### src/rtl/dram_arbiter.sv
// Round-robin arbiter sharing one 8-lane DRAM port between two requesters; request->dram_en 2 cycles, last lane->ri_valid 1 cycle.
// No backpressure: one pending slot per requester, a request arriving while its slot is busy is dropped and flagged in err.
module dram_arbiter #(
  parameter int LANES = 8,
  parameter int AW    = 64
) (
  input  logic                  clk,
  input  logic                  reset,
  input  logic [LANES-1:0]      r0_en,
  input  logic                  r0_rdwr,
  input  logic [LANES*AW-1:0]   r0_addr,
  input  logic [LANES*8-1:0]    r0_wdata,
  output logic [LANES-1:0]      r0_valid,
  output logic [LANES*8-1:0]    r0_data,
  input  logic [LANES-1:0]      r1_en,
  input  logic                  r1_rdwr,
  input  logic [LANES*AW-1:0]   r1_addr,
  input  logic [LANES*8-1:0]    r1_wdata,
  output logic [LANES-1:0]      r1_valid,
  output logic [LANES*8-1:0]    r1_data,
  output logic [LANES-1:0]      dram_en,
  output logic                  dram_rdwr,
  output logic [LANES*AW-1:0]   dram_addr,
  output logic [LANES*8-1:0]    dram_wdata,
  input  logic [LANES-1:0]      dram_valid,
  input  logic [LANES*8-1:0]    dram_data,
  output logic                  busy,
  output logic [1:0]            err
);

  localparam logic [0:0] STATE_IDLE = 1'b0;
  localparam logic [0:0] STATE_WAIT = 1'b1;

  logic [0:0]           state;
  logic                 owner;
  logic                 last_grant;
  logic [1:0]           pend;
  logic [LANES-1:0]     slot_mask  [2];
  logic [1:0]           slot_rdwr;
  logic [LANES*AW-1:0]  slot_addr  [2];
  logic [LANES*8-1:0]   slot_wdata [2];
  logic [LANES-1:0]     mask;
  logic [LANES-1:0]     collected;
  logic [LANES*8-1:0]   rbuf;

  logic [LANES-1:0]     req_en    [2];
  logic [1:0]           req_rdwr;
  logic [LANES*AW-1:0]  req_addr  [2];
  logic [LANES*8-1:0]   req_wdata [2];

  logic                 gnt_vld;
  logic                 gnt_id;
  logic [LANES-1:0]     new_lanes;
  logic [LANES*8-1:0]   rbuf_nxt;
  logic                 done;

  always_comb begin
    req_en[0]    = r0_en;
    req_en[1]    = r1_en;
    req_rdwr     = {r1_rdwr, r0_rdwr};
    req_addr[0]  = r0_addr;
    req_addr[1]  = r1_addr;
    req_wdata[0] = r0_wdata;
    req_wdata[1] = r1_wdata;
  end

  // Only first arrival of each masked lane counts; the buffer is cleared at grant so unmasked bytes read as 0.
  always_comb begin
    gnt_vld   = (state == STATE_IDLE) && (pend != 2'b00);
    gnt_id    = (pend == 2'b11) ? ~last_grant : pend[1];
    new_lanes = (state == STATE_WAIT) ? (dram_valid & mask & ~collected) : '0;
    rbuf_nxt  = rbuf;
    for (int l = 0; l < LANES; l++) begin
      if (new_lanes[l]) rbuf_nxt[l*8 +: 8] = dram_data[l*8 +: 8];
    end
    done = (state == STATE_WAIT) && ((collected | new_lanes) == mask);
  end

  assign busy = (pend != 2'b00) || (state == STATE_WAIT);

  always_ff @(posedge clk or negedge reset) begin
    if (!reset) begin
      state      <= STATE_IDLE;
      owner      <= 1'b0;
      last_grant <= 1'b1;
      pend       <= 2'b00;
      slot_rdwr  <= 2'b11;
      for (int i = 0; i < 2; i++) begin
        slot_mask[i]  <= '0;
        slot_addr[i]  <= '0;
        slot_wdata[i] <= '0;
      end
      mask       <= '0;
      collected  <= '0;
      rbuf       <= '0;
      dram_en    <= '0;
      dram_rdwr  <= 1'b1;
      dram_addr  <= '0;
      dram_wdata <= '0;
      r0_valid   <= '0;
      r0_data    <= '0;
      r1_valid   <= '0;
      r1_data    <= '0;
      err        <= 2'b00;
    end else begin
      dram_en  <= '0;
      r0_valid <= '0;
      r1_valid <= '0;

      // A slot stays pending until its transaction completes, which also covers the in-flight case.
      for (int i = 0; i < 2; i++) begin
        if (req_en[i] != '0) begin
          if (pend[i]) begin
            err[i] <= 1'b1;
          end else begin
            pend[i]       <= 1'b1;
            slot_mask[i]  <= req_en[i];
            slot_rdwr[i]  <= req_rdwr[i];
            slot_addr[i]  <= req_addr[i];
            slot_wdata[i] <= req_wdata[i];
          end
        end
      end

      if (gnt_vld) begin
        dram_en    <= slot_mask[gnt_id];
        dram_rdwr  <= slot_rdwr[gnt_id];
        dram_addr  <= slot_addr[gnt_id];
        dram_wdata <= slot_wdata[gnt_id];
        owner      <= gnt_id;
        last_grant <= gnt_id;
        mask       <= slot_mask[gnt_id];
        collected  <= '0;
        rbuf       <= '0;
        state      <= STATE_WAIT;
      end

      if (state == STATE_WAIT) begin
        collected <= collected | new_lanes;
        rbuf      <= rbuf_nxt;
        if (done) begin
          state       <= STATE_IDLE;
          pend[owner] <= 1'b0;
          if (owner) begin
            r1_valid <= mask;
            r1_data  <= rbuf_nxt;
          end else begin
            r0_valid <= mask;
            r0_data  <= rbuf_nxt;
          end
        end
      end
    end
  end

endmodule
### config.mk
export PLATFORM = ihp-sg13g2
export DESIGN_NAME = dram_arbiter
export DESIGN_NICKNAME = d
export VERILOG_FILES = /design/src/rtl/dram_arbiter.sv
export SDC_FILE = /design/constraint.sdc
export NUM_CORES = 2
export LEC_CHECK = 0
export ABC_AREA = 1
export ABC_CLOCK_PERIOD_IN_PS = 1350
export BUFFER_PORTS_ARGS = -buffer_cell sg13g2_buf_2
export CORE_ASPECT_RATIO = 0.9
export CORE_UTILIZATION = 35
export CTS_CLUSTER_DIAMETER = 80
export DETAILED_ROUTE_END_ITERATION = 6
export SYNTH_ARGS = -nofsm -noshare
export SYNTH_HDL_FRONTEND = slang
export SYNTH_SLANG_ARGS = --single-unit
### constraint.sdc
create_clock -name clk -period 1.35 [get_ports clk]
set_input_delay 0.0675 -clock clk [delete_from_list [all_inputs] [get_ports clk]]
set_output_delay 0.0675 -clock clk [all_outputs]
set_load 0.01 [all_outputs]
==> out/results.txt <==
Post-Synthesis Cells - 7212
total CTS buffers - 334
final setup margin - -243 ps
synthesized flop and latch total - 1986
clk sinks - 1986
post-synth cell types - 29
Crit path max-delay family - buffers and inverters
drt first pass iters - 6
H-tree levels - 6
initial core utilization - 35.1%
slack of the worst reg-to-reg path - -50 ps
share of layout cells above drive strength 1 - 29.3%
Crit. End Element - register
slowest CP cell - dlygate4sd3_1
cells along the critical path - buf_2 > inv_1 > dlygate4sd3_1 > nand4_1 > nor2_2 > nor2_2 > buf_8 > buf_2 > buf_8 > buf_8 > buf_8 > mux2_1
Stages on worst setup path - 12
MaxCap Viol Count - 0
LEAKAGE - 15200 nW
synth warn - 1
Skew-Pair Late Insertion Delay - 460 ps
Well Taps - 0
Reg2Reg Depth - 8
detailed router's first-iteration violation count - 9881
Data required, critical path - 1660 ps
NumNets Final - 14.0k
setup TNS - -72240 ps
Vias/cell - 6.84
Layout Cell Area excl Fill - 239000 sq um
Synth Area per Inst - 21.1 sq um
global route overflow - 0
FP Rows - 165
register area share after synthesis - 64.0%
die span in y - 660 um
Max-slew headroom - 83.2%
Metal3 Wirelength - 266000 um
largest net degree at the start of global routing - 17
Synth Cell Area - 152000 sq um
PnR Total Power - 236 mW
Metal4 WL - 73300 um
worst hold path type - in2reg
max-slew violations - 0
total wire length - 619000 um
Worst Path Class, Setup - in2reg
Worst setup SP type - primary input
DIE AREA - 482000 sq um
pre-CTS setup slack - -467 ps
DRC - 0
CTS tree - built
VDD IR-drop max - 37.9 mV
DP HPWL - 413000 um
dpl cell area - 176000 sq um
crit path to - slot_addr[357]
failing checks - max-fanout violations, negative setup slack
pwr dens - 987 nW/um^2
final worst-path cycle share - 118%
final antenna-violating net count - 0
final setup vio count - 675
RSZ-0062 raised after global routing - true
Crit path largest cell delay - 400 ps
CTS root buf - buf_16
syn_nets - 8456
total track usage - 15.0%
most frequent cells in the layout - 2194 x buf_2, 2119 x dlygate4sd3_1, 1983 x dfrbpq_1
gpl congestion - 0.669
Worst EP arrival - 1910 ps
Ports - 1976
synthesis-to-finish area growth - 57.0%
leading cell type in the layout, fill and taps excluded - buf_2
crit path max fanout - 8
pins over their fanout limit - 1
Clock Skew - 15.6 ps
Hold WS - 189 ps
total number of vias - 87.4k
FF-to-FF Start - pend[0]
Synth Flop Type - dfrbpq_1
first-pass GRT wire length - 799000 um
Worst R2R End - slot_addr[997]
minimum clock period - 1590 ps
PortBufs - 1975
die width - 730 um
wire per inst - 48.5 um
Max Buffers Root-to-Sink - 4
Final Hold Fails - 0
Core Box Area - 433000 sq um
number of global-route vias before repair - 82.8k
FMAX - 628 MHz
status - complete, but fails checks
most frequent CP cell - buf_8
crit path from - r1_en[7]
initial antenna violation count - 48
Metal2 wire length - 274000 um
Worst Path Buf+Inv - 8
Clock transition at path regs - 30 ps
Least-Margin Pin Slew - 422 ps
## stage by stage
step           instances  utilization (%)
2_1_floorplan       7212                -
3_3_place_gp       10083             40.6
3_5_place_dp       10091             40.6
4_1_cts            12596             53.1
5_1_grt            12760             55.1
6_report           12772             55.1
## area by class of cell
cell class | count | area [sq um]
fillers | 19862 | 194000
inverters | 704 | 3910
clock inverters | 11 | 81.6
clock buffers | 340 | 15400
repair buffers | 5677 | 80500
flip-flops and latches | 1986 | 97300
multi-input cells | 4031 | 41600
diodes | 23 | 125
## report_power, final
group          switching [mW]  internal [mW]
registers                14.2            117
logic                    25.5           22.0
clock network            20.0           36.7
total                    59.7            176
## repair_timing
item / 4_1_cts / 5_1_grt
hold buffers: 2100 / 24
gates resized for setup: 379 / 644
setup buffers: 65 / 157
setup endpoints to repair: 1134 / 1336
pin swaps: 48 / 174
hold endpoints to repair: 1377 / 35
## worst min-delay path by stage
stage	slack (ps)	startpoint	endpoint	cells after the start
after floorplan	140	r0_rdwr	slot_rdwr[0]	1
after CTS	-180	r1_en[6]	slot_mask[6]	4
after global routing	-8	r0_addr[31]	slot_addr[543]	4
after global placement	200	r1_rdwr	slot_rdwr[1]	2
final	190	r1_addr[3]	slot_addr[3]	3
after detailed placement	220	r1_rdwr	slot_rdwr[1]	2
## Yosys cell counts, types with 2 or more instances
library cell,instances,area [sq um]
nor2_2,27,294
nand2_1,1142,8290
o21ai_1,1069,9700
nor2b_1,2,18.1
nand4_1,6,65.3
nor3_1,2,18.1
buf_8,165,3890
buf_16,64,2900
buf_1,42,305
mux2_1,576,10500
a22oi_1,412,4470
a21oi_1,42,381
a21oi_2,33,479
nand2_2,321,3490
buf_2,98,889
dfrbpq_1,1986,97300
nand3_1,309,2800
nor2_1,82,595
inv_4,6,65.3
buf_4,122,1770
inv_1,694,3780
inv_2,4,29.0
nand3b_1,2,25.4
## layer usage
| layer | part of all wire [%] | up-vias | global-route usage (%) |
|---|---|---|---|
| Metal2 | 44 | 42994 | 34.0 |
| Metal4 | 12 | 348 | 2.75 |
| Metal5 | 0.87 | - | 0.193 |
| Metal3 | 43 | 7192 | 24.2 |
| Metal1 | - | 36831 | - |
## worst reg2reg max path, stage by stage, from the launching register on
cell	delay, ps
dfrbpq_2	200
nor2_2	80
buf_8	90
buf_8	70
buf_16	80
buf_1	200
buf_1	250
nand2_1	150
o21ai_1	110
## flip-flops by register name, indices dropped and copies added, names as in the netlist
| name | flops |
|---|---|
| r0_valid | 8 |
| err | 2 |
| slot_rdwr | 2 |
| r1_valid | 8 |
| rbuf | 64 |
| state | 1 |
| dram_addr | 512 |
| pend | 2 |
| slot_mask | 16 |
| last_grant | 1 |
| r1_data | 64 |
| dram_wdata | 64 |
| r0_data | 64 |
| slot_addr | 1024 |
| dram_rdwr | 1 |
| slot_wdata | 128 |
| owner | 1 |
| collected | 8 |
| dram_en | 8 |
| mask | 8 |
## cell families (layout without fill, tap and decap cells)
family / Yosys count / after routing / share of synthesized area (%)
DFF: 1986 / 1986 / 64.0
other: 0 / 23 / 0
muxes: 576 / 576 / 6.87
buffers and inverters: 1195 / 6732 / 8.96
and+or+nand+nor: 1898 / 1898 / 10.3
AOI/OAI and AO/OA: 1557 / 1557 / 9.89
Note: power is estimated with default switching activity, not from simulation.
